## src/rtl/regfile_wb_arbiter_if.sv

```systemverilog
// regfile_wb_arbiter_if: writeback request handshakes, stall and registered write port
interface regfile_wb_arbiter_if #(parameter int DATA_W = 32, parameter int ADDR_W = 4);
  logic              req0_valid;
  logic              req0_ready;
  logic [ADDR_W-1:0] req0_dest;
  logic [DATA_W-1:0] req0_data;
  logic              req1_valid;
  logic              req1_ready;
  logic [ADDR_W-1:0] req1_dest;
  logic [DATA_W-1:0] req1_data;
  logic              wb_stall;
  logic              writeBackEn;
  logic [ADDR_W-1:0] Dest_wb;
  logic [DATA_W-1:0] Result_wb;
  modport master (
    output req0_valid, req0_dest, req0_data, req1_valid, req1_dest, req1_data, wb_stall,
    input  req0_ready, req1_ready, writeBackEn, Dest_wb, Result_wb
  );
  modport slave (
    input  req0_valid, req0_dest, req0_data, req1_valid, req1_dest, req1_data, wb_stall,
    output req0_ready, req1_ready, writeBackEn, Dest_wb, Result_wb
  );
endinterface

```

## src/rtl/regfile_wb_arbiter.sv

```systemverilog
// regfile_wb_arbiter: two-source writeback arbiter onto one registered regfile write port (WB_ARB_ROUND_ROBIN_EN selects round-robin for different-dest contention)
module regfile_wb_arbiter #(parameter int DATA_W = 32, parameter int ADDR_W = 4) (
  input logic clk,
  input logic rst,
  regfile_wb_arbiter_if.slave bus
);
  logic              full0, full1, older, g0, g1, pick1, acc0, acc1, contend, rr_pick;
  logic [ADDR_W-1:0] dest0, dest1;
  logic [DATA_W-1:0] data0, data1;
  assign bus.req0_ready = !full0 | g0;
  assign bus.req1_ready = !full1 | g1;
  assign acc0 = bus.req0_valid & bus.req0_ready;
  assign acc1 = bus.req1_valid & bus.req1_ready;
`ifdef WB_ARB_ROUND_ROBIN_EN
  logic rr;
  assign rr_pick = rr;
  // rr pointer flips after every different-dest contended grant
  always_ff @(posedge clk) begin
    if (rst) rr <= 1'b0;
    else if (contend && !bus.wb_stall) rr <= !rr;
  end
`else
  assign rr_pick = 1'b0;
`endif
  // grant selection: same dest follows age, different dest follows rr_pick
  always_comb begin
    contend = full0 & full1 & (dest0 != dest1);
    pick1 = (full0 & full1) ? (contend ? rr_pick : older) : 1'b0;
    g0 = !bus.wb_stall & full0 & !(full1 & pick1);
    g1 = !bus.wb_stall & full1 & (!full0 | pick1);
  end
  // holding buffers and age bit; a buffer loaded alone is younger than one that stays
  always_ff @(posedge clk) begin
    if (rst) begin
      full0 <= 1'b0;
      full1 <= 1'b0;
      older <= 1'b0;
      dest0 <= '0;
      dest1 <= '0;
      data0 <= '0;
      data1 <= '0;
    end else begin
      full0 <= acc0 | (full0 & !g0);
      full1 <= acc1 | (full1 & !g1);
      older <= acc1 ? 1'b0 : acc0 ? 1'b1 : older;
      if (acc0) begin
        dest0 <= bus.req0_dest;
        data0 <= bus.req0_data;
      end
      if (acc1) begin
        dest1 <= bus.req1_dest;
        data1 <= bus.req1_data;
      end
    end
  end
  // registered write port; dest/data hold when nothing is granted
  always_ff @(posedge clk) begin
    if (rst) begin
      bus.writeBackEn <= 1'b0;
      bus.Dest_wb <= '0;
      bus.Result_wb <= '0;
    end else begin
      bus.writeBackEn <= g0 | g1;
      if (g0 | g1) begin
        bus.Dest_wb <= g1 ? dest1 : dest0;
        bus.Result_wb <= g1 ? data1 : data0;
      end
    end
  end
endmodule

```

## src/flat_wrapper.sv

```systemverilog
// flat-port wrapper written by rule: the top's interface ports become plain ports
module regfile_wb_arbiter_flat 
#(parameter int DATA_W = 32, parameter int ADDR_W = 4)
  (clk, rst, bus_req0_valid, bus_req0_dest, bus_req0_data, bus_req1_valid, bus_req1_dest, bus_req1_data, bus_wb_stall, bus_req0_ready, bus_req1_ready, bus_writeBackEn, bus_Dest_wb, bus_Result_wb);
  regfile_wb_arbiter_if #(.DATA_W(DATA_W), .ADDR_W(ADDR_W)) bus_i ();
  input logic clk;
  input logic rst;
  input wire logic [$bits(bus_i.req0_valid)-1:0] bus_req0_valid;
  input wire logic [$bits(bus_i.req0_dest)-1:0] bus_req0_dest;
  input wire logic [$bits(bus_i.req0_data)-1:0] bus_req0_data;
  input wire logic [$bits(bus_i.req1_valid)-1:0] bus_req1_valid;
  input wire logic [$bits(bus_i.req1_dest)-1:0] bus_req1_dest;
  input wire logic [$bits(bus_i.req1_data)-1:0] bus_req1_data;
  input wire logic [$bits(bus_i.wb_stall)-1:0] bus_wb_stall;
  output wire logic [$bits(bus_i.req0_ready)-1:0] bus_req0_ready;
  output wire logic [$bits(bus_i.req1_ready)-1:0] bus_req1_ready;
  output wire logic [$bits(bus_i.writeBackEn)-1:0] bus_writeBackEn;
  output wire logic [$bits(bus_i.Dest_wb)-1:0] bus_Dest_wb;
  output wire logic [$bits(bus_i.Result_wb)-1:0] bus_Result_wb;
  assign bus_i.req0_valid = bus_req0_valid;
  assign bus_i.req0_dest = bus_req0_dest;
  assign bus_i.req0_data = bus_req0_data;
  assign bus_i.req1_valid = bus_req1_valid;
  assign bus_i.req1_dest = bus_req1_dest;
  assign bus_i.req1_data = bus_req1_data;
  assign bus_i.wb_stall = bus_wb_stall;
  assign bus_req0_ready = bus_i.req0_ready;
  assign bus_req1_ready = bus_i.req1_ready;
  assign bus_writeBackEn = bus_i.writeBackEn;
  assign bus_Dest_wb = bus_i.Dest_wb;
  assign bus_Result_wb = bus_i.Result_wb;
  regfile_wb_arbiter #(.DATA_W(DATA_W), .ADDR_W(ADDR_W)) u_core (.clk(clk), .rst(rst), .bus(bus_i));
endmodule
```

## config.mk

```make
export PLATFORM = ihp-sg13g2
export DESIGN_NAME = regfile_wb_arbiter_flat
export DESIGN_NICKNAME = d
export VERILOG_FILES = /design/src/rtl/regfile_wb_arbiter_if.sv /design/src/rtl/regfile_wb_arbiter.sv /design/src/flat_wrapper.sv
export SDC_FILE = /design/constraint.sdc
export NUM_CORES = 1
export LEC_CHECK = 0
export ABC_CLOCK_PERIOD_IN_PS = 1730
export BUFFER_PORTS_ARGS = -buffer_cell sg13g2_buf_2
export CAP_MARGIN = 10
export CORE_MARGIN = 25
export CORE_UTILIZATION = 40
export DETAILED_ROUTE_END_ITERATION = 10
export GPL_ROUTABILITY_DRIVEN = 0
export HOLD_SLACK_MARGIN = 0.15
export PLACE_DENSITY = 0.61
export SKIP_LAST_GASP = 1
export SYNTH_ARGS = -nofsm -noshare
export SYNTH_HDL_FRONTEND = slang
export SYNTH_SLANG_ARGS = --single-unit
```

## constraint.sdc

```tcl
create_clock -name clk -period 1.73 [get_ports clk]
set_clock_uncertainty 0.2 [all_clocks]
set_input_delay 0.0865 -clock clk [delete_from_list [all_inputs] [get_ports clk]]
set_output_delay 0.0865 -clock clk [all_outputs]
set_load 0.005 [all_outputs]
```

==> results of run 1 <==
## logic make-up after synthesis
kind of cell,Yosys count,share of synthesized area [%]
buf+inv,83,9.66
other cells,1,0.0710
simple gates,263,21.7
xor+xnor,4,0.568
flops,112,53.7
compound gates,87,7.85
mux,36,6.50
## layer usage
metal / track usage [%] / share of wire, % / vias up
Metal4: 0.118 / 2.5 / 0
Metal1: - / - / 2896
Metal3: 10.5 / 40 / 91
Metal5: 0 / 0 / -
Metal2: 18.6 / 57 / 2419
## registers in the layout, summed over array words and instances, names as in the netlist
name / count
u_core.dest0: 4
u_core.full1: 1
u_core.bus.Result_wb: 32
u_core.bus.Dest_wb: 4
u_core.full0: 1
u_core.bus.writeBackEn: 1
u_core.older: 1
u_core.data0: 32
u_core.dest1: 4
u_core.data1: 32
## cells in the final DEF (no fill, tap or decap), types with 6 or more instances in the layout
master / count
dfrbpq_1: 111
nand2_1: 145
buf_1: 64
a21oi_1: 78
mux2_2: 6
nor2_1: 75
nor3_2: 31
dlygate4sd3_1: 238
buf_16: 16
nor3_1: 8
inv_1: 41
mux2_1: 30
buf_2: 125
tiehi: 112
## stage by stage
stage	instances	TNS, ns	power [mW]	worst slack (ns)
CTS	1032	0	6.69	0.0284
finish	1102	0	6.78	0.0675
detailed placement	842	0	4.34	0.168
floorplan	697	0	4.17	0.417
global placement	842	0	4.33	0.220
global route	1102	-0.110	7.00	-0.0500
## report_power, final
group / switching [mW] / total [mW] / internal, mW
Clock: 0.711 / 2.10 / 1.38
Sequential: 0.0503 / 3.75 / 3.70
Combinational: 0.375 / 0.932 / 0.557
## worst register-to-register path, stage by stage, from the launching register on
cell and delay (ns):
dfrbpq_1 0.22, nand2_1 0.15, nor3_1 0.20, a21oi_2 0.14
buf_1 0.14, nand2_1 0.05, dlygate4sd3_1 0.38, a21oi_1 0.06
## layout make-up
cell class,count,share of cell area (%)
clock buffers,17,4.51
tie cells,112,4.90
inverters,41,1.34
multi-input cells,390,22.8
repair buffers,430,33.4
flip-flops and latches,112,33.1
## timing repair
action	4_1_cts	5_1_grt
hold endpoints to repair	112	67
setup buffers	0	5
setup endpoints to repair	0	11
hold buffers	173	67
resized for setup	0	8
## worst max-delay path by stage
stage                                 start                                     to  slack [ns]
5_1_grt             u_core.full1$_SDFF_PP0_          u_core.data0[24]$_SDFFE_PP0P_       -0.05
2_1_floorplan  u_core.dest0[1]$_SDFFE_PP0P_  u_core.bus.Result_wb[18]$_SDFFE_PP0P_        0.42
6_report            u_core.full1$_SDFF_PP0_          u_core.data0[24]$_SDFFE_PP0P_        0.07
3_3_place_gp   u_core.dest0[1]$_SDFFE_PP0P_  u_core.bus.Result_wb[19]$_SDFFE_PP0P_        0.22
3_5_place_dp   u_core.dest0[2]$_SDFFE_PP0P_          u_core.data0[19]$_SDFFE_PP0P_        0.17
4_1_cts        u_core.dest0[2]$_SDFFE_PP0P_          u_core.data0[24]$_SDFFE_PP0P_        0.03
==> results.json, run 1 <==
{
  "outcome": "complete, but fails checks",
  "violations": "max-fanout violations",
  "hold_viol_final": 0,
  "synthTopCellsByCount": "nand2_1 (145), dfrbpq_1 (112), a21oi_1 (80), nor2_1 (75), inv_1 (41)",
  "drc": 0,
  "io_pins": 116,
  "reg2reg_depth": 7,
  "finalWirelength_mm": 24.9,
  "cts_sinks": 112,
  "rsz0062_at_grt": "yes",
  "leakagePower_nw": 655,
  "grt_util_all_layers_pct": 7.09,
  "timing.final.crit_share_pct": 96.1,
  "crit_buf_inv": 2,
  "io_buffer_count": 115,
  "whs_ns": 0.118,
  "reg2reg_from": "u_core.full1$_SDFF_PP0_",
  "path_common_cell": "nand2_1",
  "dieHeight_um": 210,
  "maxCapViolCount": 0,
  "syn_inst": 586,
  "diodes": 0,
  "multi_input_area_um2": 3780,
  "max_freq_ghz": 0.601,
  "grt_pass1_vias": 5479,
  "rows": 41,
  "ir_drop_v": 0.00720,
  "crit_family": "buffers and inverters",
  "r2r_end": "u_core.data0[24]$_SDFFE_PP0P_",
  "grt_overflow": 0,
  "clock-root-buffer": "buf_8",
  "grt_max_degree": 17,
  "final_area_um2": 16600,
  "placed_area_um2": 11900,
  "crit_path_start_kind": "flip-flop",
  "yosysMostFrequentCell": "nand2_1",
  "crit_chain": "nand2_1 -> nor3_1 -> a21oi_2 -> buf_1 -> nand2_1 -> dlygate4sd3_1 -> a21oi_1",
  "critical_path_class": "flip-flop to flip-flop",
  "yosysUniqueCellTypes": 23,
  "holdPathEnd": "u_core.data1[21]$_SDFFE_PP0P_",
  "n_fill_cell": 1172,
  "drv_fanout": 1,
  "synth.avg_cell_area_um2": 17.4,
  "metal2_length_mm": 14.2,
  "power_density_nw_per_um2": 408,
  "final_util_pct": 67.2,
  "drive_gt1_share_pct": 17.2,
  "core_area_um2": 24700,
  "crit_required_ns": 1.70,
  "tapCellCount": 0,
  "max-slew-margin-rel_pct": 91.4,
  "report.final.slew_viol_count": 0,
  "ys_warn_count": 1,
  "grt_pass1_wl_mm": 36.4,
  "crit_cells": 7,
  "num_vias": 5406,
  "area_growth_pct": 62.4,
  "htree_levels": 4,
  "wl_metal4_um": 634,
  "cts_tree": "done",
  "synth_flop_cell": "dfrbpq_1",
  "yosys-top-cells-area": "dfrbpq_1 (54%), nand2_1 (10%), a21oi_1 (7.1%)",
  "arrival_ns": 1.64,
  "routedWlPerCell_um": 22.6,
  "yosys.area.top_type": "dfrbpq_1",
  "ant_nets": 0,
  "die_area_um2": 44000,
  "numCtsBuffers": 17,
  "fin_crit_ns": 1.66,
  "drt_iter0_markers": 284,
  "netlist_area_um2": 10200,
  "clk_path_buf_depth": 2,
  "antenna_found_initial": 0,
  "dr.pass1.iters": 4,
  "hpwl_mm": 16.8,
  "seq_area_um2": 5490,
  "cpPeakStageDelay_ns": 0.38,
  "worst_slew_pin_slew_ns": 0.215,
  "crit_fanout": 6,
  "synth_top_area_share_pct": 53.7,
  "viasPerCell": 4.91,
  "setup_viol": 0,
  "clk_pin_slew_ns": 0.03,
  "wl_metal3_mm": 10.0,
  "seq_area_frac_synth_pct": 53.7,
  "cp-end-kind": "flip-flop",
  "holdPathStages": 2,
  "hp-start": "u_core.data1[21]$_SDFFE_PP0P_",
  "die_w_um": 210,
  "crit_slowest_cell": "dlygate4sd3_1",
  "clock_latency_ns": 0.30,
  "start_util_pct": 41.4,
  "rrSetupSlack_ns": 0.07,
  "fin_nets": 1181,
  "synth_seq_cells": 112,
  "hold_class": "flip-flop to flip-flop"
}
No activity file was read; power rests on OpenSTA's default activity.
==> inputs of run 2 (changes only) <==
- ABC_CLOCK_PERIOD_IN_PS: 1730 -> 1500
- PLACE_DENSITY: 0.61 -> 0.63
- RECOVER_POWER: unset -> 25
- clock period: 1.73 -> 1.5 ns (I/O delays scaled with it)
==> results.json, run 2 (synthesis gave the netlist of run 1 again) <==
{
  "final_common_cell": "dlygate4sd3_1",
  "violations": "max-fanout violations, negative setup slack",
  "cpPeakStageDelay_ns": 0.22,
  "fin_crit_ns": 1.51,
  "crit_family": "buffers and inverters",
  "start_util_pct": 41.4,
  "htree_levels": 4,
  "tapCellCount": 0,
  "outcome": "complete, but fails checks",
  "crit_fanout": 8,
  "multi_input_area_um2": 3780,
  "ant_nets": 0,
  "die_area_um2": 44000,
  "final_util_pct": 67.6,
  "crit_slowest_cell": "xor2_1",
  "wl_metal3_mm": 9.75,
  "fin_ws_ns": -0.0124,
  "report.final.slew_viol_count": 0,
  "finalWirelength_mm": 24.6,
  "core_area_um2": 24700,
  "routedWlPerCell_um": 22.3,
  "numCtsBuffers": 17,
  "metal2_length_mm": 14.1,
  "clk_pin_slew_ns": 0.03,
  "path_common_cell": "buf_4",
  "arrival_ns": 1.47,
  "die_w_um": 210,
  "n_fill_cell": 1202,
  "io_pins": 116,
  "clk_path_buf_depth": 2,
  "diodes": 0,
  "dieHeight_um": 210,
  "viasPerCell": 4.97,
  "grt_util_all_layers_pct": 6.95,
  "critical_path_class": "flip-flop to flip-flop",
  "place_inst": 834,
  "max-slew-margin-rel_pct": 91.5,
  "hold_class": "flip-flop to flip-flop",
  "clock_latency_ns": 0.30,
  "drc": 0,
  "power_density_nw_per_um2": 470,
  "crit_buf_inv": 3,
  "rsz0062_at_grt": "yes",
  "max_freq_ghz": 0.661,
  "cts_tree": "done",
  "timing.final.crit_share_pct": 101,
  "top_layer_used": "Metal5",
  "fin_cells": 1103,
  "clock-root-buffer": "buf_8",
  "tns_ns": -0.0124,
  "crit_required_ns": 1.45,
  "num_vias": 5482,
  "grt_pass1_vias": 5482,
  "reg.largest.list": "u_core.bus.Result_wb x32, u_core.data0 x32, u_core.data1 x32",
  "rows": 41,
  "worst_slew_pin_slew_ns": 0.213,
  "hold_viol_final": 0,
  "wl_metal4_um": 780,
  "drive_gt1_share_pct": 17.0,
  "grt_pass1_wl_mm": 35.7,
  "p_total_mw": 7.84,
  "drt_iter0_markers": 285,
  "mostFrequentLayoutCells": "dlygate4sd3_1 (236), nand2_1 (144), tiehi (112), dfrbpq_1 (104), buf_2 (100)",
  "fin_nets": 1182,
  "hpwl_mm": 16.5,
  "ir_drop_v": 0.00610,
  "cp-end-kind": "flip-flop",
  "cts_sinks": 112,
  "grt_overflow": 0,
  "io_buffer_count": 115,
  "leakagePower_nw": 647,
  "setup_viol": 1,
  "whs_ns": 0.111,
  "grt_max_degree": 17,
  "seq_area_um2": 5500,
  "dr.pass1.iters": 4,
  "area_growth_pct": 63.4,
  "crit_chain": "xor2_1 -> nor4_2 -> buf_1 -> a21oi_2 -> buf_4 -> buf_4 -> nand2_1 -> a21oi_1",
  "antenna_found_initial": 0,
  "maxCapViolCount": 0,
  "crit_path_start_kind": "flip-flop",
  "drv_fanout": 1
}
==> run 2: worst paths after layout <==
check        depth (start not counted)                           from                             to  slack [ns]
min reg2reg                          2  u_core.data1[21]$_SDFFE_PP0P_  u_core.data1[21]$_SDFFE_PP0P_        0.11
min                                  2  u_core.data1[21]$_SDFFE_PP0P_  u_core.data1[21]$_SDFFE_PP0P_        0.11
max                                  8   u_core.dest1[1]$_SDFFE_PP0P_  u_core.data1[16]$_SDFFE_PP0P_       -0.01
max reg2reg                          8   u_core.dest1[1]$_SDFFE_PP0P_  u_core.data1[16]$_SDFFE_PP0P_       -0.01
==> run 2: per-stage QoR <==
stage               worst slack, ns  cell area (µm²)
floorplan                     0.187            11000
global placement            -0.0138            11900
detailed placement          -0.0565            11900
CTS                         -0.0197            15500
global route                -0.0810            16700
finish                      -0.0124            16700
==> run 2: what timing repair did <==
item | 4_1_cts | 5_1_grt
setup buffers | 4 | 12
gates resized for setup | 3 | 32
setup endpoints to repair | 53 | 96
hold buffers | 172 | 64
pin swaps | 4 | 10
gates cloned | 0 | 0
hold endpoints to repair | 112 | 63
==> run 2: where the power goes <==
group / switching (mW) / internal, mW
clock network: 0.817 / 1.60
logic: 0.433 / 0.665
registers: 0.0585 / 4.27
==> run 2: layer usage <==
metal,global-route usage [%],vias up
Metal4,0.206,2
Metal5,0,-
Metal1,-,2904
Metal3,10.4,111
Metal2,18.0,2465
==> run 2: worst reg2reg max path, stage delays in order (launching register included) <==
cell and delay (ns):
dfrbpq_2 0.20, xor2_1 0.22, nor4_2 0.08, buf_1 0.10, a21oi_2 0.12, buf_4 0.15, buf_4 0.12, nand2_1 0.07
a21oi_1 0.11
==> run 2: area by class of cell <==
class                   count  area share [%]
tie cells                 112            4.87
clock buffers              17            4.49
multi-input cells         390            22.7
flip-flops and latches    112            32.9
repair buffers            431            33.7
inverters                  41            1.34
==> inputs of run 3 (changes only) <==
- ABC_CLOCK_PERIOD_IN_PS: 1500 -> unset
- BUFFER_PORTS_ARGS: -buffer_cell sg13g2_buf_2 -> -buffer_cell sg13g2_buf_4
- PLACE_DENSITY: 0.63 -> unset
==> results.json, run 3 (synthesis gave the netlist of run 1 again) <==
{
  "maxCapViolCount": 0,
  "ir_drop_v": 0.00768,
  "start_util_pct": 41.4,
  "dieHeight_um": 210,
  "wl_metal3_mm": 9.95,
  "outcome": "complete, but fails checks",
  "final_util_pct": 71.1,
  "dr.pass1.iters": 4,
  "clk_pin_slew_ns": 0.03,
  "io_pins": 116,
  "drv_fanout": 1,
  "cts_tree": "done",
  "reg.largest.list": "u_core.bus.Result_wb x32, u_core.data0 x32, u_core.data1 x32",
  "final_area_um2": 17600,
  "fin_ws_ns": -0.00462,
  "clock-root-buffer": "buf_8",
  "leakagePower_nw": 622,
  "die_w_um": 210,
  "numCtsBuffers": 17,
  "grt_util_all_layers_pct": 7.30,
  "r2r_end": "u_core.data1[15]$_SDFFE_PP0P_",
  "clk_path_buf_depth": 2,
  "core_area_um2": 24700,
  "n_fill_cell": 1088,
  "grt_overflow": 0,
  "report.final.slew_viol_count": 0,
  "violations": "max-fanout violations, negative setup slack",
  "arrival_ns": 1.23,
  "crit_path_start_kind": "flip-flop",
  "crit_required_ns": 1.22,
  "mostFrequentLayoutCells": "dlygate4sd3_1 (237), nand2_1 (140), tiehi (112), dfrbpq_1 (105), buf_4 (92)",
  "fin_nets": 1191,
  "viasPerCell": 4.97,
  "drt_iter0_markers": 300,
  "critical_path_class": "flip-flop to output pin",
  "routedWlPerCell_um": 23.6,
  "diodes": 0,
  "cp-end-kind": "output pin",
  "fin_crit_ns": 1.50,
  "finalWirelength_mm": 26.2,
  "drc": 0,
  "reg2reg_from": "u_core.dest0[3]$_SDFFE_PP0P_",
  "timing.final.crit_share_pct": 100,
  "hpwl_mm": 17.2,
  "rrSetupSlack_ns": 0.02,
  "cts_sinks": 112,
  "clock_latency_ns": 0.30,
  "final_common_cell": "dlygate4sd3_1",
  "hp-start": "u_core.data0[18]$_SDFFE_PP0P_",
  "hold_viol_final": 0,
  "holdPathStages": 2,
  "holdPathEnd": "u_core.data0[18]$_SDFFE_PP0P_",
  "p_total_mw": 7.98,
  "max_freq_ghz": 0.665,
  "tapCellCount": 0,
  "placed_area_um2": 12600,
  "hold_class": "flip-flop to flip-flop",
  "rows": 41,
  "grt_pass1_wl_mm": 37.2,
  "io_buffer_count": 115,
  "wl_metal4_um": 952,
  "die_area_um2": 44000,
  "area_growth_pct": 71.9,
  "ant_nets": 0,
  "power_density_nw_per_um2": 454,
  "crit_fanout": 3,
  "grt_max_degree": 17,
  "setup_viol": 1,
  "max-slew-margin-rel_pct": 90.7,
  "antenna_found_initial": 0,
  "rsz0062_at_grt": "yes",
  "whs_ns": 0.124,
  "num_vias": 5530,
  "drive_gt1_share_pct": 17.6,
  "worst_slew_pin_slew_ns": 0.233,
  "grt_pass1_vias": 5496,
  "metal2_length_mm": 15.3,
  "htree_levels": 4,
  "reg2reg_depth": 10
}
-- run 3: changes by cell type in the layout (fill, tap and decap cells not counted), moves of 8 or more --
| cell | delta |
|---|---|
| buf_2 | -89 |
| buf_4 | +83 |
| dlygate4sd2_1 | +25 |
| buf_1 | -19 |
| buf_8 | +8 |
-- run 3: final cells by class --
| type | instances | area [µm²] | share of cell area, % |
|---|---|---|---|
| Tie cell | 112 | 813 | 4.63 |
| Clock buffer | 17 | 749 | 4.27 |
| Sequential cell | 112 | 5500 | 31.3 |
| Multi-Input combinational cell | 390 | 3820 | 21.8 |
| Inverter | 41 | 223 | 1.27 |
| Timing Repair Buffer | 440 | 6460 | 36.8 |
-- run 3: repair_timing --
item / 4_1_cts / 5_1_grt
pin swaps: 2 / 8
endpoints found under the setup margin: 15 / 88
gates resized for setup: 5 / 45
endpoints found under the hold margin: 112 / 63
setup buffers: 4 / 15
hold buffers: 173 / 64
-- run 3: per-stage QoR --
| stage | setup WS [ns] | setup TNS, ns | cells |
|---|---|---|---|
| 2_1_floorplan | 0.187 | 0 | 697 |
| 3_3_place_gp | 0.0447 | 0 | 839 |
| 3_5_place_dp | -0.00452 | -0.00614 | 839 |
| 4_1_cts | -0.0111 | -0.0195 | 1033 |
| 5_1_grt | -0.0865 | -2.09 | 1112 |
| 6_report | -0.00462 | -0.00462 | 1112 |
-- run 3: worst max path at each step --
stage / from / end / slack (ns) / depth (start not counted)
2_1_floorplan: u_core.dest0[1]$_SDFFE_PP0P_ / u_core.bus.Result_wb[18]$_SDFFE_PP0P_ / 0.19 / 7
3_3_place_gp: u_core.dest0[1]$_SDFFE_PP0P_ / u_core.bus.Result_wb[14]$_SDFFE_PP0P_ / 0.04 / 7
3_5_place_dp: u_core.dest0[1]$_SDFFE_PP0P_ / u_core.bus.Result_wb[15]$_SDFFE_PP0P_ / -0.005 / 7
4_1_cts: u_core.dest0[3]$_SDFFE_PP0P_ / bus_req1_ready / -0.01 / 6
5_1_grt: u_core.dest0[3]$_SDFFE_PP0P_ / bus_req0_ready / -0.09 / 7
6_report: u_core.dest0[3]$_SDFFE_PP0P_ / bus_req0_ready / -0.005 / 7
-- run 3: critical path, stage by stage (launching register included) --
cell and delay [ns]:
dfrbpq_2 0.20, xor2_1 0.12, nor3_2 0.15, buf_2 0.12
buf_1 0.07, a21oi_1 0.06, nand2b_1 0.12, buf_4 0.10
-- run 3: report_power, final --
group | internal (mW) | total, mW | switching [mW]
combinational | 0.755 | 1.22 | 0.461
clock | 1.60 | 2.44 | 0.837
sequential | 4.27 | 4.33 | 0.0607
-- run 3: layer usage --
metal   GRT usage (%)  part of all wire [%]
Metal4          0.137                   3.6
Metal5              0                     0
Metal3           10.3                    38
Metal2           19.8                    58
